### config.mk
export PLATFORM = asap7
export DESIGN_NAME = matrix_skew_buffer_flat
export DESIGN_NICKNAME = d
export VERILOG_FILES = /design/src/rtl/systolic_pkg.sv /design/src/rtl/matrix_skew_buffer_if.sv /design/src/rtl/skew_lane_mux.sv /design/src/rtl/matrix_skew_buffer.sv /design/src/flat_wrapper.sv
export SDC_FILE = /design/constraint.sdc
export NUM_CORES = 1
export LEC_CHECK = 0
export BUFFER_PORTS_ARGS = -buffer_cell BUFx3_ASAP7_75t_R
export CORE_MARGIN = 2
export CORE_UTILIZATION = 55
export CORNER = WC
export DETAILED_ROUTE_END_ITERATION = 7
export GPL_TIMING_DRIVEN = 0
export PLACE_DENSITY = 0.75
export SYNTH_ARGS = -nofsm -noshare
export SYNTH_HDL_FRONTEND = slang
export SYNTH_SLANG_ARGS = --single-unit
### constraint.sdc
# times in ps, capacitances in fF
create_clock -name clk -period 2320 [get_ports clk]
set_input_delay 116 -clock clk [delete_from_list [all_inputs] [get_ports clk]]
set_output_delay 116 -clock clk [all_outputs]
set_load 2 [all_outputs]
### src/rtl/systolic_pkg.sv
// systolic_pkg: shared state type, default cell width and cell addressing helper
// for the systolic array front-end blocks.
package systolic_pkg;

    typedef enum logic {IDLE, STREAM} state_t;

    localparam int DEFAULT_DATA_W = 8;

    // Row-major cell index of (row, col) in a matrix with `cols` columns.
    function automatic int cell_idx(int row, int col, int cols);
        return row * cols + col;
    endfunction

endpackage

### src/rtl/matrix_skew_buffer_if.sv
// matrix_skew_buffer_if: host/stream bundle of the matrix skew buffer.
//   master (host side) drives : wr_en, wr_addr, wr_data, start, rd_row [, transpose]
//   slave  (buffer side) drives: wr_reject, load_done, busy, done, skew_out, skew_valid, row_out
//   transpose exists only when MATRIX_SKEW_TRANSPOSE_EN is defined.
interface matrix_skew_buffer_if
    import systolic_pkg::*;
#(
    parameter int ROWS   = 4,
    parameter int COLS   = 4,
    parameter int DATA_W = DEFAULT_DATA_W
);
    localparam int ADDR_W = $clog2(ROWS * COLS);
    localparam int RSEL_W = ROWS > 1 ? $clog2(ROWS) : 1;

    logic                     wr_en;
    logic [ADDR_W-1:0]        wr_addr;
    logic [DATA_W-1:0]        wr_data;
    logic                     wr_reject;
    logic                     load_done;
    logic                     start;
    logic                     busy;
    logic                     done;
    logic [ROWS*DATA_W-1:0]   skew_out;
    logic [ROWS-1:0]          skew_valid;
    logic [RSEL_W-1:0]        rd_row;
    logic [COLS*DATA_W-1:0]   row_out;
`ifdef MATRIX_SKEW_TRANSPOSE_EN
    logic                     transpose;
`endif

    modport master (
        output wr_en, wr_addr, wr_data, start, rd_row,
`ifdef MATRIX_SKEW_TRANSPOSE_EN
        output transpose,
`endif
        input  wr_reject, load_done, busy, done, skew_out, skew_valid, row_out
    );

    modport slave (
        input  wr_en, wr_addr, wr_data, start, rd_row,
`ifdef MATRIX_SKEW_TRANSPOSE_EN
        input  transpose,
`endif
        output wr_reject, load_done, busy, done, skew_out, skew_valid, row_out
    );

endinterface

### src/rtl/skew_lane_mux.sv
// skew_lane_mux: combinational element picker for one systolic lane.
//   k         in  stream cycle index
//   lane      in  lane number r
//   matrix    in  flattened row-major matrix, cell i at [i*DATA_W +: DATA_W]
//   transpose in  1: pick A[k-r][r], 0: pick A[r][k-r]
//   data      out selected cell, 0 when not valid
//   valid     out 0 <= k-r < COLS
module skew_lane_mux
    import systolic_pkg::*;
#(
    parameter int ROWS   = 4,
    parameter int COLS   = 4,
    parameter int DATA_W = DEFAULT_DATA_W,
    localparam int ADDR_W = $clog2(ROWS * COLS),
    localparam int RSEL_W = ROWS > 1 ? $clog2(ROWS) : 1,
    localparam int CNT_W  = $clog2(ROWS + COLS)
) (
    input  logic [CNT_W-1:0]            k,
    input  logic [RSEL_W-1:0]           lane,
    input  logic [ROWS*COLS*DATA_W-1:0] matrix,
    input  logic                        transpose,
    output logic [DATA_W-1:0]           data,
    output logic                        valid
);
    logic [DATA_W-1:0] cells [ROWS*COLS];
    logic [ADDR_W-1:0] idx;
    int                d;

    for (genvar i = 0; i < ROWS * COLS; i++) begin : g_cell
        assign cells[i] = matrix[i*DATA_W +: DATA_W];
    end

    always_comb begin
        d     = int'(k) - int'(lane);
        valid = d >= 0 && d < COLS;
        idx   = valid ? ADDR_W'(transpose ? cell_idx(d, int'(lane), COLS)
                                          : cell_idx(int'(lane), d, COLS)) : '0;
        data  = valid ? cells[idx] : '0;
    end

endmodule

### src/rtl/matrix_skew_buffer.sv
// matrix_skew_buffer: ROWSxCOLS cell buffer loaded by address, streamed diagonally
// skewed (lane r delayed r cycles) into the left edge of a systolic PE array.
//   clk   in  rising-edge clock
//   reset in  asynchronous active-high reset
//   bus   slave modport of matrix_skew_buffer_if (write port, stream control,
//         skewed lane outputs, registered raw row readback)
// Optional: MATRIX_SKEW_TRANSPOSE_EN adds bus.transpose (stream columns instead of rows).
module matrix_skew_buffer
    import systolic_pkg::*;
#(
    parameter int ROWS   = 4,
    parameter int COLS   = 4,
    parameter int DATA_W = DEFAULT_DATA_W
) (
    input  logic                 clk,
    input  logic                 reset,
    matrix_skew_buffer_if.slave  bus
);
    localparam int NCELL  = ROWS * COLS;
    localparam int ADDR_W = $clog2(NCELL);
    localparam int RSEL_W = ROWS > 1 ? $clog2(ROWS) : 1;
    localparam int CNT_W  = $clog2(ROWS + COLS);
    localparam int T      = ROWS + COLS - 1;

    state_t                  state, state_d;
    logic [CNT_W-1:0]        cnt, cnt_d, k;
    logic [NCELL*DATA_W-1:0] matrix, matrix_nxt;
    logic [NCELL-1:0]        written, hit;
    logic                    accept, last, emit, wr_ok, tr;
    logic [ROWS*DATA_W-1:0]  lane_data;
    logic [ROWS-1:0]         lane_valid;
    logic [COLS*DATA_W-1:0]  rows [2**RSEL_W];

`ifdef MATRIX_SKEW_TRANSPOSE_EN
    logic tr_q;
    if (ROWS != COLS) begin : g_shape_check
        $error("matrix_skew_buffer: transpose needs a square matrix");
    end
    // Orientation is latched on the accept edge and held for the whole stream.
    assign tr = accept ? bus.transpose : tr_q;
    always_ff @(posedge clk or posedge reset)
        if (reset) tr_q <= 1'b0;
        else tr_q <= tr;
`else
    assign tr = 1'b0;
`endif

    assign wr_ok = bus.wr_en && state == IDLE && |hit;

    // Out-of-range addresses match no cell, so |hit doubles as the range check.
    for (genvar i = 0; i < NCELL; i++) begin : g_cell
        logic [DATA_W-1:0] q;
        assign hit[i] = bus.wr_addr == ADDR_W'(i);
        always_ff @(posedge clk or posedge reset)
            if (reset) q <= '0;
            else if (wr_ok && hit[i]) q <= bus.wr_data;
        assign matrix[i*DATA_W +: DATA_W] = q;
        // The stream taps next-state contents so a write in the start cycle is seen.
        assign matrix_nxt[i*DATA_W +: DATA_W] = wr_ok && hit[i] ? bus.wr_data : q;
    end

    always_ff @(posedge clk or posedge reset)
        if (reset) begin
            state <= IDLE;
            cnt   <= '0;
        end else begin
            state <= state_d;
            cnt   <= cnt_d;
        end

    // cnt holds the index of the next stream cycle to be registered.
    always_comb begin
        accept  = state == IDLE && bus.start;
        last    = state == STREAM && cnt == CNT_W'(T);
        emit    = accept || (state == STREAM && !last);
        state_d = accept ? STREAM : last ? IDLE : state;
        cnt_d   = accept ? CNT_W'(1) : emit ? cnt + 1'b1 : cnt;
        k       = accept ? '0 : cnt;
    end

    for (genvar i = 0; i < ROWS; i++) begin : g_lane
        skew_lane_mux #(.ROWS(ROWS), .COLS(COLS), .DATA_W(DATA_W)) u_mux (
            .k         (k),
            .lane      (RSEL_W'(i)),
            .matrix    (matrix_nxt),
            .transpose (tr),
            .data      (lane_data[i*DATA_W +: DATA_W]),
            .valid     (lane_valid[i])
        );
    end

    // Row table padded to the full select range so rd_row >= ROWS reads 0.
    for (genvar i = 0; i < 2**RSEL_W; i++) begin : g_row
        if (i < ROWS) begin : g_real
            assign rows[i] = matrix[i*COLS*DATA_W +: COLS*DATA_W];
        end else begin : g_pad
            assign rows[i] = '0;
        end
    end

    always_ff @(posedge clk or posedge reset)
        if (reset) begin
            bus.skew_out   <= '0;
            bus.skew_valid <= '0;
            bus.done       <= 1'b0;
            bus.wr_reject  <= 1'b0;
            bus.row_out    <= '0;
            written        <= '0;
        end else begin
            bus.skew_out   <= emit ? lane_data : '0;
            bus.skew_valid <= emit ? lane_valid : '0;
            bus.done       <= last;
            bus.wr_reject  <= bus.wr_en && !wr_ok;
            bus.row_out    <= rows[bus.rd_row];
            written        <= last ? '0 : wr_ok ? written | hit : written;
        end

    assign bus.busy      = state == STREAM;
    assign bus.load_done = &written;

endmodule

### src/flat_wrapper.sv
// flat-port wrapper written by rule: the top's interface ports become plain ports
module matrix_skew_buffer_flat import systolic_pkg::*;
#(
    parameter int ROWS   = 4,
    parameter int COLS   = 4,
    parameter int DATA_W = DEFAULT_DATA_W
)
  (clk, reset, bus_wr_en, bus_wr_addr, bus_wr_data, bus_start, bus_rd_row, bus_wr_reject, bus_load_done, bus_busy, bus_done, bus_skew_out, bus_skew_valid, bus_row_out);
  matrix_skew_buffer_if #(.ROWS(ROWS), .COLS(COLS), .DATA_W(DATA_W)) bus_i ();
  input  logic clk;
  input  logic reset;
  input wire logic [$bits(bus_i.wr_en)-1:0] bus_wr_en;
  input wire logic [$bits(bus_i.wr_addr)-1:0] bus_wr_addr;
  input wire logic [$bits(bus_i.wr_data)-1:0] bus_wr_data;
  input wire logic [$bits(bus_i.start)-1:0] bus_start;
  input wire logic [$bits(bus_i.rd_row)-1:0] bus_rd_row;
  output wire logic [$bits(bus_i.wr_reject)-1:0] bus_wr_reject;
  output wire logic [$bits(bus_i.load_done)-1:0] bus_load_done;
  output wire logic [$bits(bus_i.busy)-1:0] bus_busy;
  output wire logic [$bits(bus_i.done)-1:0] bus_done;
  output wire logic [$bits(bus_i.skew_out)-1:0] bus_skew_out;
  output wire logic [$bits(bus_i.skew_valid)-1:0] bus_skew_valid;
  output wire logic [$bits(bus_i.row_out)-1:0] bus_row_out;
  assign bus_i.wr_en = bus_wr_en;
  assign bus_i.wr_addr = bus_wr_addr;
  assign bus_i.wr_data = bus_wr_data;
  assign bus_i.start = bus_start;
  assign bus_i.rd_row = bus_rd_row;
  assign bus_wr_reject = bus_i.wr_reject;
  assign bus_load_done = bus_i.load_done;
  assign bus_busy = bus_i.busy;
  assign bus_done = bus_i.done;
  assign bus_skew_out = bus_i.skew_out;
  assign bus_skew_valid = bus_i.skew_valid;
  assign bus_row_out = bus_i.row_out;
  matrix_skew_buffer #(.ROWS(ROWS), .COLS(COLS), .DATA_W(DATA_W)) u_core (.clk(clk), .reset(reset), .bus(bus_i));
endmodule
==> qor.yml, run 1 <==
drt:
  wl_m3_mm: 2.429
  drt_iter0_drc: 407
  post_drt_wl_per_cell_um: 2.873
  dr.pass1.iters: 4
  wirelength_mm: 4.958
  vias: 13540
  drc: 0
  avgViaCountPerCell: 7.843
  antenna_left: 0
  m2Wirelength_mm: 1.543
  wl_m4_um: 806
pwr:
  clkPwrFrac_pct: 17.0
  power.share.switching_pct: 36.67
  total_power_mw: 0.4334
  seqPwrFrac_pct: 36.1
  p_sw_mw: 0.1590
  powerDensity_mw_per_mm2: 2105
  combPwrFrac_pct: 46.9
  leakage_nw: 1930
  ir_drop_mv: 0.5406
  p_int_mw: 0.2726
place:
  gp_congestion: 0.6387
  dp_hpwl_mm: 3.853
  portBuffers: 85
  placedInstanceArea_um2: 198.7
  dp.cells: 1675
yosys:
  synth_comb_area_leader: "compound AO/OA/AOI/OAI gates"
  synth-adder-area-share_pct: 0
  synth_area_leader_cell: "DFFASRHQNx1"
  synth_area_leaders: "DFFASRHQNx1 47%, AO21x1 9.6%, NOR2x1 4.3%"
  synthFlopType: "DFFASRHQNx1"
  yosys_warnings: 1
  syn_area_um2: 176.1
  synthTopCellsByCount: "218 x DFFASRHQNx1, 194 x AO21x1, 172 x INVx1"
  synth_compound_area_share_pct: 29.54
  syn_area_per_cell_um2: 0.1424
  synth_xor_area_share_pct: 0.1821
  synthCells: 1237
  yosys.area_share.simple_pct: 13.77
  ys_ff_latch: 218
  synth_top_area_share_pct: 46.92
  async_flop_share_pct: 100.0
  seq_area_frac_synth_pct: 46.92
  yosysMostFrequentCell: "DFFASRHQNx1"
  synth.distinct_cells: 35
worst_setup_path:
  cp-start-kind: "register"
  rr_worst_depth: 7
  crit_buf_inv: 1
  cp.required_ps: 2204
  worstSetupEndpointType: "output port"
  worstSetupPathType: "register to output port"
  arrival_ps: 450
  crit_fanout: 2
  crit_path_cell_trace: "OR4x1 > OR5x1 > NOR2x1 > BUFx3"
  cp_top_family: "simple AND/OR/NAND/NOR gates"
  worst-path-stages: 4
  slowest_delay_ps: 106
  reg2reg_slack_ps: 1824
  slowest_stage: "DFFASRHQNx1"
layout:
  instances_no_fill: 1726
  drive_gt1_share_pct: 25.31
  fill_cells: 1694
  synthToLayoutAreaGrowth_pct: 16.90
  post-route-util_pct: 65.83
  regArea_um2: 82.64
  final_area_um2: 205.9
  nets: 1595
  diodes: 0
  multiInputGateArea_um2: 76.59
flow_run:
  max-cap-violations: 0
grt:
  grt_pass1_vias: 11890
  grt_max_degree: 41
  overflow: 0
  grt_usage_pct: 12.12
  grt_pass1_wl_mm: 7.217
clocking:
  cts_buffers: 28
  h-tree-depth: 1
  cts-root-buf: "BUFx4"
  clkLatencyLatePin_ps: 149
  cts_tree: "done"
  clk_pin_slew_ps: 22
  clk_path_buf_depth: 3
  clock_sinks: 218
floorplan:
  core_area_um2: 312.7
  rows: 65
  die_h_um: 21.89
  pin_count: 90
  initial_core_util_pct: 56.31
  die_area_um2: 479.3
  die_w_um: 21.89
timing:
  fin_crit_sh_pct: 24.39
  finalCriticalPeriod_ps: 565.9
  finalHoldViolations: 0
  maxSlewViolCount: 0
  fmax_ghz: 1.767
  maxSlewHeadroom_pct: 39.65
  tns_ps: 0
  grt_setup_unrepaired: "false"
  setup_viol: 0
  tightestPinTransition_ps: 193.1
  clock_skew_ps: 14.43
run_status:
  status: "complete, no violations"
worst_hold_path:
  hold_path_class: "input pin to async pin"
logic make-up after synthesis:
kind of cell / count (synthesis)
AO/OA/AOI/OAI: 464
buffers and inverters: 286
AND/OR/NAND/NOR: 266
flip-flops: 218
XOR/XNOR: 2
other: 1
layout make-up:
cell class	count	area share, %
plain buffers	111	4.441
clock buffers	48	3.343
clock inverters	1	0.04957
repair buffers	93	4.589
tie cells	218	4.632
well taps	130	1.841
inverters	175	3.761
flip-flops and latches	218	40.14
multi-input cells	732	37.20
layer usage:
metal  track usage (%)  share of wire [%]  vias to the layer above
M7                   0                  0                        -
M6                   0                  0                        0
M5               2.656                3.6                        2
M4               4.035                 16                      145
M3               24.94                 49                     1357
M2               27.51                 31                     7400
M1                   -                  -                     4633
power by group through the flow:
stage | Combinational [mW] | Sequential (mW) | Clock, mW
finish | 0.203 | 0.156 | 0.0737
global route | 0.211 | 0.158 | 0.0771
CTS | 0.201 | 0.156 | 0.0739
detailed placement | 0.201 | 0.158 | 0
global placement | 0.198 | 0.159 | 0
floorplan | 0.160 | 0.155 | 0
cell usage in the layout (no fill, tap or decap), types with 2 or more instances in the layout:
cell and count:
NAND2x1 55, AOI211x1 41, AND3x1 22, AO21x1 194, OR3x1 17, XNOR2x2 2
OR5x1 11, AND2x2 26, OAI22x1 30, OAI21x1 51, OA22x2 5, BUFx4f 2
TIEHIx1 218, INVx2 3, AND5x1 3, BUFx2 86, OR4x1 4, BUFx4 3
BUFx8 31, BUFx16f 5, NOR2x1 87, BUFx6f 7, OA21x2 20, AO221x1 3
OA211x2 50, DFFASRHQNx1 218, AO22x1 4, AO32x1 7, NOR3x1 2, AND4x1 5
AOI21x1 49, BUFx3 116, AO22x2 10, INVx1 171, OR2x2 31
registers in the layout, indices dropped and copies added, names as in the netlist:
name,flops
u_core.bus.skew_valid,4
u_core.bus.busy,1
u_core.bus.wr_reject,1
u_core.g_cell.q,128
u_core.written,16
u_core.bus.row_out,32
u_core.bus.done,1
u_core.cnt,3
u_core.bus.skew_out,32
metrics by stage:
stage | setup slack, ps | hold WS, ps
finish | 1754 | 20.34
global route | 1730 | 12.90
CTS | 1749 | 16.85
detailed placement | 1794 | 85.02
global placement | 839.3 | 83.03
floorplan | 1149 | 79.61
timing repair:
| action | CTS | global route |
|---|---|---|
| setup buffers | 0 | 0 |
| hold buffers | 2 | 0 |
| endpoints found under the hold margin | 27 | 0 |
| resized for setup | 0 | 0 |
tightest hold or removal path, stage by stage:
cell	delay, ps
BUFx2	23
BUFx3	27
INVx4	45
path summary, 6_finish.rpt:
path / startpoint / endpoint
worst min register to register: u_core.written[11]$_DFFE_PP0P_ / u_core.written[11]$_DFFE_PP0P_
max in group asynchronous: reset / u_core.g_cell[10].q[2]$_DFF_PP0_
min in group clk: bus_rd_row[0] / u_core.bus.row_out[0]$_DFF_PP0_
worst min-delay path: reset / u_core.bus.row_out[29]$_DFF_PP0_
worst max-delay path: u_core.written[10]$_DFFE_PP0P_ / bus_load_done
worst max register to register: u_core.bus.busy$_DFFE_PP0P_ / u_core.bus.skew_out[14]$_DFF_PP0_
No activity file was read; power rests on OpenSTA's default activity.
==> run 2: changes to the inputs <==
--- a/config.mk
+++ b/config.mk
@@ -11,7 +11,7 @@
 export CORNER = WC
 export DETAILED_ROUTE_END_ITERATION = 7
 export GPL_TIMING_DRIVEN = 0
-export PLACE_DENSITY = 0.75
+export PLACE_DENSITY = 0.78
 export SYNTH_ARGS = -nofsm -noshare
 export SYNTH_HDL_FRONTEND = slang
 export SYNTH_SLANG_ARGS = --single-unit
==> constraint.sdc (replaced) <==
# times in ps, capacitances in fF
create_clock -name clk -period 510 [get_ports clk]
set_input_delay 25.5 -clock clk [delete_from_list [all_inputs] [get_ports clk]]
set_output_delay 25.5 -clock clk [all_outputs]
set_load 2 [all_outputs]
==> run 2 against run 1 <==
- the run now ends with negative hold slack unresolved
- critical path type is now register to register
- clock power rose to 5.2 times the previous value
- critical endpoint is now u_core.bus.skew_out[29]$_DFF_PP0_
- wire length up 2.8%
- die area unchanged
- clock skew up 1.9 ps
- first-iteration DRC count up 21%
- final area up 2.0%
- sequential share of layout area down 0.79 points
==> qor.yml, run 2 (synthesis gave the netlist of run 1 again) <==
worst_setup_path:
  crit_fanout: 10
  arrival_ps: 608
  worstSetupEndpointType: "register"
  r2r-end: "u_core.bus.skew_out[29]$_DFF_PP0_"
  crit_end: "u_core.bus.skew_out[29]$_DFF_PP0_"
  worstSetupPathType: "register to register"
  reg2reg_slack_ps: 8
  worstSetupStartpoint: "u_core.cnt[0]$_DFFE_PP0P_"
  rr_worst_depth: 7
  r2r-start: "u_core.cnt[0]$_DFFE_PP0P_"
  cp-start-kind: "register"
  cp.required_ps: 616
drt:
  vias: 13920
  wl_m4_um: 901
  wl_m3_mm: 2.491
  post_drt_wl_per_cell_um: 2.873
  antenna_left: 0
  dr.pass1.iters: 4
  drc: 0
  drt_iter0_drc: 491
  wirelength_mm: 5.099
  avgViaCountPerCell: 7.839
  m2Wirelength_mm: 1.496
clocking:
  clk_pin_slew_ps: 25
  h-tree-depth: 1
  cts_tree: "done"
  clk_path_buf_depth: 3
  clkLatencyLatePin_ps: 154
  clock_sinks: 218
  cts_buffers: 28
  cts-root-buf: "BUFx4"
layout:
  nets: 1641
  largest_reg_flops: 128
  synthToLayoutAreaGrowth_pct: 19.25
  mostFrequentLayoutCells: "218 x DFFASRHQNx1, 218 x TIEHIx1, 194 x AO21x1"
  final_area_um2: 210.0
  regMostFlops: "u_core.g_cell.q"
  post-route-util_pct: 67.15
  drive_gt1_share_pct: 27.54
  reg.largest.list: "u_core.g_cell.q (128), u_core.bus.row_out (32), u_core.bus.skew_out (32)"
  diodes: 0
timing:
  fin_crit_sh_pct: 98.37
  setup_viol: 0
  fmax_ghz: 1.993
  worst_hold_slack_ps: -0.3760
  clock_skew_ps: 16.32
  finalCriticalPeriod_ps: 501.7
  maxSlewHeadroom_pct: 38.58
  finalHoldViolations: 1
  tightestPinTransition_ps: 196.6
  grt_setup_unrepaired: "false"
  tns_ps: 0
  maxSlewViolCount: 0
run_status:
  violations: "negative hold slack"
  status: "complete, but fails checks"
grt:
  grt_usage_pct: 12.47
  grt_max_degree: 87
  grt_pass1_wl_mm: 7.424
  overflow: 0
  grt_pass1_vias: 12130
worst_hold_path:
  hold_path_class: "input pin to register"
pwr:
  leakage_nw: 1994
  ir_drop_mv: 2.813
  powerDensity_mw_per_mm2: 9659
floorplan:
  die_h_um: 21.89
  core_area_um2: 312.7
  initial_core_util_pct: 56.31
  die_area_um2: 479.3
  die_w_um: 21.89
  pin_count: 90
  rows: 65
place:
  portBuffers: 85
  placedInstanceArea_um2: 197.9
  dp_hpwl_mm: 3.830
  gp_congestion: 0.6647
flow_run:
  max-cap-violations: 0
-- run 2: changes by cell type in the layout (fill, tap and decap cells not counted), moves of 2 or more --
cell	delta
BUFx10	+6
BUFx16f	-5
BUFx2	+40
BUFx24	+2
BUFx8	+4
INVx3	+4
-- run 2: final cells by class --
cell class / instances / area, µm²
well taps: 130 / 3.791
repair buffers: 139 / 12.20
clock buffers: 48 / 7.975
flip-flops and latches: 218 / 82.64
multi-input cells: 732 / 76.59
tie cells: 218 / 9.535
fillers: 1650 / 102.7
plain buffers: 111 / 9.142
clock inverters: 4 / 0.2916
inverters: 175 / 7.844
-- run 2: stage by stage --
stage	total power, mW	cells	setup WS (ps)
detailed placement	1.626	1671	29.67
global route	2.085	1775	6.899
CTS	2.013	1773	24.98
global placement	1.615	1669	9.279
floorplan	1.423	1454	87.22
finish	2.028	1775	8.293
-- run 2: worst min-delay path by stage --
| stage | startpoint | endpoint | slack, ps | cells after the start |
|---|---|---|---|---|
| after floorplan | bus_start | u_core.bus.busy$_DFFE_PP0P_ | 34 | 2 |
| after global placement | bus_start | u_core.bus.busy$_DFFE_PP0P_ | 67 | 3 |
| after detailed placement | reset | u_core.bus.row_out[22]$_DFF_PP0_ | 58 | 2 |
| after CTS | bus_wr_data[6] | u_core.g_cell[2].q[6]$_DFF_PP0_ | 3 | 4 |
| after global routing | bus_wr_data[5] | u_core.g_cell[1].q[5]$_DFF_PP0_ | 1 | 5 |
| final | bus_wr_data[4] | u_core.g_cell[1].q[4]$_DFF_PP0_ | -0.4 | 4 |
-- run 2: worst max-delay path: stages, from the launching register on --
cell	delay, ps
DFFASRHQNx1	87
BUFx3	49
INVx1	40
OR3x1	59
AO21x1	65
BUFx2	73
AO21x1	47
OAI22x1	28
-- run 2: repair_timing --
action / in CTS / in global routing
endpoints found under the hold margin: 251 / 3
setup buffers: 0 / 0
hold buffers: 50 / 2
-- run 2: where the power goes --
group          internal, mW  switching [mW]
Clock                 0.237           0.148
Sequential            0.611          0.0978
Combinational         0.439           0.494
Total                  1.29           0.740
-- run 2: per-layer routing --
metal	global-route usage [%]	vias up	share of wire (%)
M1	-	4728	-
M2	27.30	7539	29
M3	25.43	1475	49
M4	5.113	165	18
M5	3.188	8	3.8
M6	0	0	0.29
M7	0	-	0
==> run 3: changes to the inputs <==
--- a/config.mk
+++ b/config.mk
@@ -12,6 +12,7 @@
 export DETAILED_ROUTE_END_ITERATION = 7
 export GPL_TIMING_DRIVEN = 0
 export PLACE_DENSITY = 0.78
+export SETUP_SLACK_MARGIN = 30.0
 export SYNTH_ARGS = -nofsm -noshare
 export SYNTH_HDL_FRONTEND = slang
 export SYNTH_SLANG_ARGS = --single-unit
==> run 3 against run 2 <==
- the run still ends with negative hold slack unresolved
- worst hold slack improved by 0.31 ps
- combinational power up 0.4%
- flip-flop and latch count unchanged
- first-iteration DRC count down 6.3%
- final area is 0.13% higher
- critical path depth up 1
- clock skew down 0.093 ps
- critical endpoint is now u_core.bus.skew_out[1]$_DFF_PP0_
- highest routed layer unchanged
==> qor.yml, run 3 (synthesis gave the netlist of run 1 again) <==
drt:
  antenna_left: 0
  post_drt_wl_per_cell_um: 2.869
  drc: 0
  wl_m4_um: 914
  drt_iter0_drc: 460
  avgViaCountPerCell: 7.811
  m2Wirelength_mm: 1.505
  dr.pass1.iters: 4
  wirelength_mm: 5.099
  wl_m3_mm: 2.479
  vias: 13880
timing:
  clock_skew_ps: 16.23
  maxSlewHeadroom_pct: 39.15
  tightestPinTransition_ps: 194.7
  maxSlewViolCount: 0
  setup_viol: 0
  fmax_ghz: 2.110
  fin_crit_sh_pct: 92.93
  finalHoldViolations: 1
  grt_setup_unrepaired: "true"
  tns_ps: 0
  finalCriticalPeriod_ps: 473.9
  worst_hold_slack_ps: -0.06838
pwr:
  leakage_nw: 2001
  ir_drop_mv: 2.819
  powerDensity_mw_per_mm2: 9664
clocking:
  clock_sinks: 218
  cts_tree: "done"
  cts-root-buf: "BUFx4"
  clkLatencyLatePin_ps: 154
  clk_path_buf_depth: 3
  clk_pin_slew_ps: 24
  h-tree-depth: 1
  cts_buffers: 28
worst_hold_path:
  hold_path_class: "input pin to register"
floorplan:
  core_area_um2: 312.7
  rows: 65
  pin_count: 90
  die_area_um2: 479.3
  initial_core_util_pct: 56.31
  die_w_um: 21.89
  die_h_um: 21.89
worst_setup_path:
  r2r-start: "u_core.bus.busy$_DFFE_PP0P_"
  worstSetupStartpoint: "u_core.bus.busy$_DFFE_PP0P_"
  worstSetupEndpointType: "register"
  rr_worst_depth: 8
  r2r-end: "u_core.bus.skew_out[1]$_DFF_PP0_"
  cp-start-kind: "register"
  worstSetupPathType: "register to register"
  crit_end: "u_core.bus.skew_out[1]$_DFF_PP0_"
  reg2reg_slack_ps: 36
  arrival_ps: 586
  crit_fanout: 10
  cp.required_ps: 622
run_status:
  status: "complete, but fails checks"
  violations: "negative hold slack"
layout:
  final_area_um2: 210.3
  mostFrequentLayoutCells: "218 x DFFASRHQNx1, 218 x TIEHIx1, 193 x AO21x1"
  drive_gt1_share_pct: 27.69
  diodes: 0
  largest_reg_flops: 128
  reg.largest.list: "u_core.g_cell.q (128), u_core.bus.row_out (32), u_core.bus.skew_out (32)"
  nets: 1643
  regMostFlops: "u_core.g_cell.q"
  synthToLayoutAreaGrowth_pct: 19.40
place:
  gp_congestion: 0.6647
  portBuffers: 85
  placedInstanceArea_um2: 197.9
  dp_hpwl_mm: 3.830
grt:
  grt_max_degree: 87
  grt_usage_pct: 12.47
  overflow: 0
  grt_pass1_vias: 12130
  grt_pass1_wl_mm: 7.425
flow_run:
  max-cap-violations: 0
==> run 3: cell count changes in the layout (fill, tap and decap cells not counted), sizes merged <==
cell	change
BUF	+2
==> run 3: worst min-delay path by stage <==
stage,from,to,cells after the start
2_1_floorplan,bus_start,u_core.bus.busy$_DFFE_PP0P_,2
3_3_place_gp,bus_start,u_core.bus.busy$_DFFE_PP0P_,3
3_5_place_dp,reset,u_core.bus.row_out[22]$_DFF_PP0_,2
4_1_cts,bus_wr_data[6],u_core.g_cell[2].q[6]$_DFF_PP0_,4
5_1_grt,bus_wr_data[5],u_core.g_cell[1].q[5]$_DFF_PP0_,5
6_report,bus_wr_data[4],u_core.g_cell[1].q[4]$_DFF_PP0_,4
==> run 3: power breakdown <==
group / leakage (nW) / internal [mW] / switching [mW] / total, mW
logic: 1320 / 0.441 / 0.495 / 0.938
clock network: 155 / 0.237 / 0.148 / 0.385
registers: 524 / 0.611 / 0.0977 / 0.709
==> run 3: cell type report <==
type | count | area [µm²]
multi-input cells | 732 | 76.60
flip-flops and latches | 218 | 82.64
tie cells | 218 | 9.535
fillers | 1647 | 102.5
clock inverters | 4 | 0.2916
inverters | 175 | 7.844
well taps | 130 | 3.791
plain buffers | 111 | 9.244
repair buffers | 141 | 12.35
clock buffers | 48 | 7.975
==> run 3: metrics by stage <==
step,std cells,hold slack [ps],power (mW),utilization [%],setup WS (ps)
after CTS,1774,3.225,2.014,67.14,30.30
after floorplan,1454,33.60,1.423,-,87.22
after global routing,1777,1.319,2.088,67.24,26.90
after global placement,1669,66.50,1.615,62.95,9.279
after detailed placement,1671,57.68,1.626,63.26,29.67
final,1777,-0.06838,2.032,67.24,36.06
==> run 3: timing repair <==
action	CTS	global route
hold buffers	50	2
gates cloned	0	0
setup buffers	1	1
endpoints found under the hold margin	251	3
endpoints found under the setup margin	4	11
pin swaps	0	3
==> run 3: worst max-delay path, stage by stage, from the launching register on <==
cell and delay [ps]:
DFFASRHQNx1 92, BUFx6f 40, BUFx3 42, AOI21x1 54
AND2x2 55, BUFx3 55, AOI21x1 25, AO21x1 44
OAI22x1 26
==> run 3: layer usage <==
layer | track usage [%] | part of all wire (%) | vias to the layer above
M1 | - | - | 4732
M2 | 27.30 | 30 | 7488
M3 | 25.44 | 49 | 1502
M4 | 5.113 | 18 | 152
M5 | 3.188 | 3.8 | 6
M6 | 0 | 0.059 | 0
M7 | 0 | 0 | -
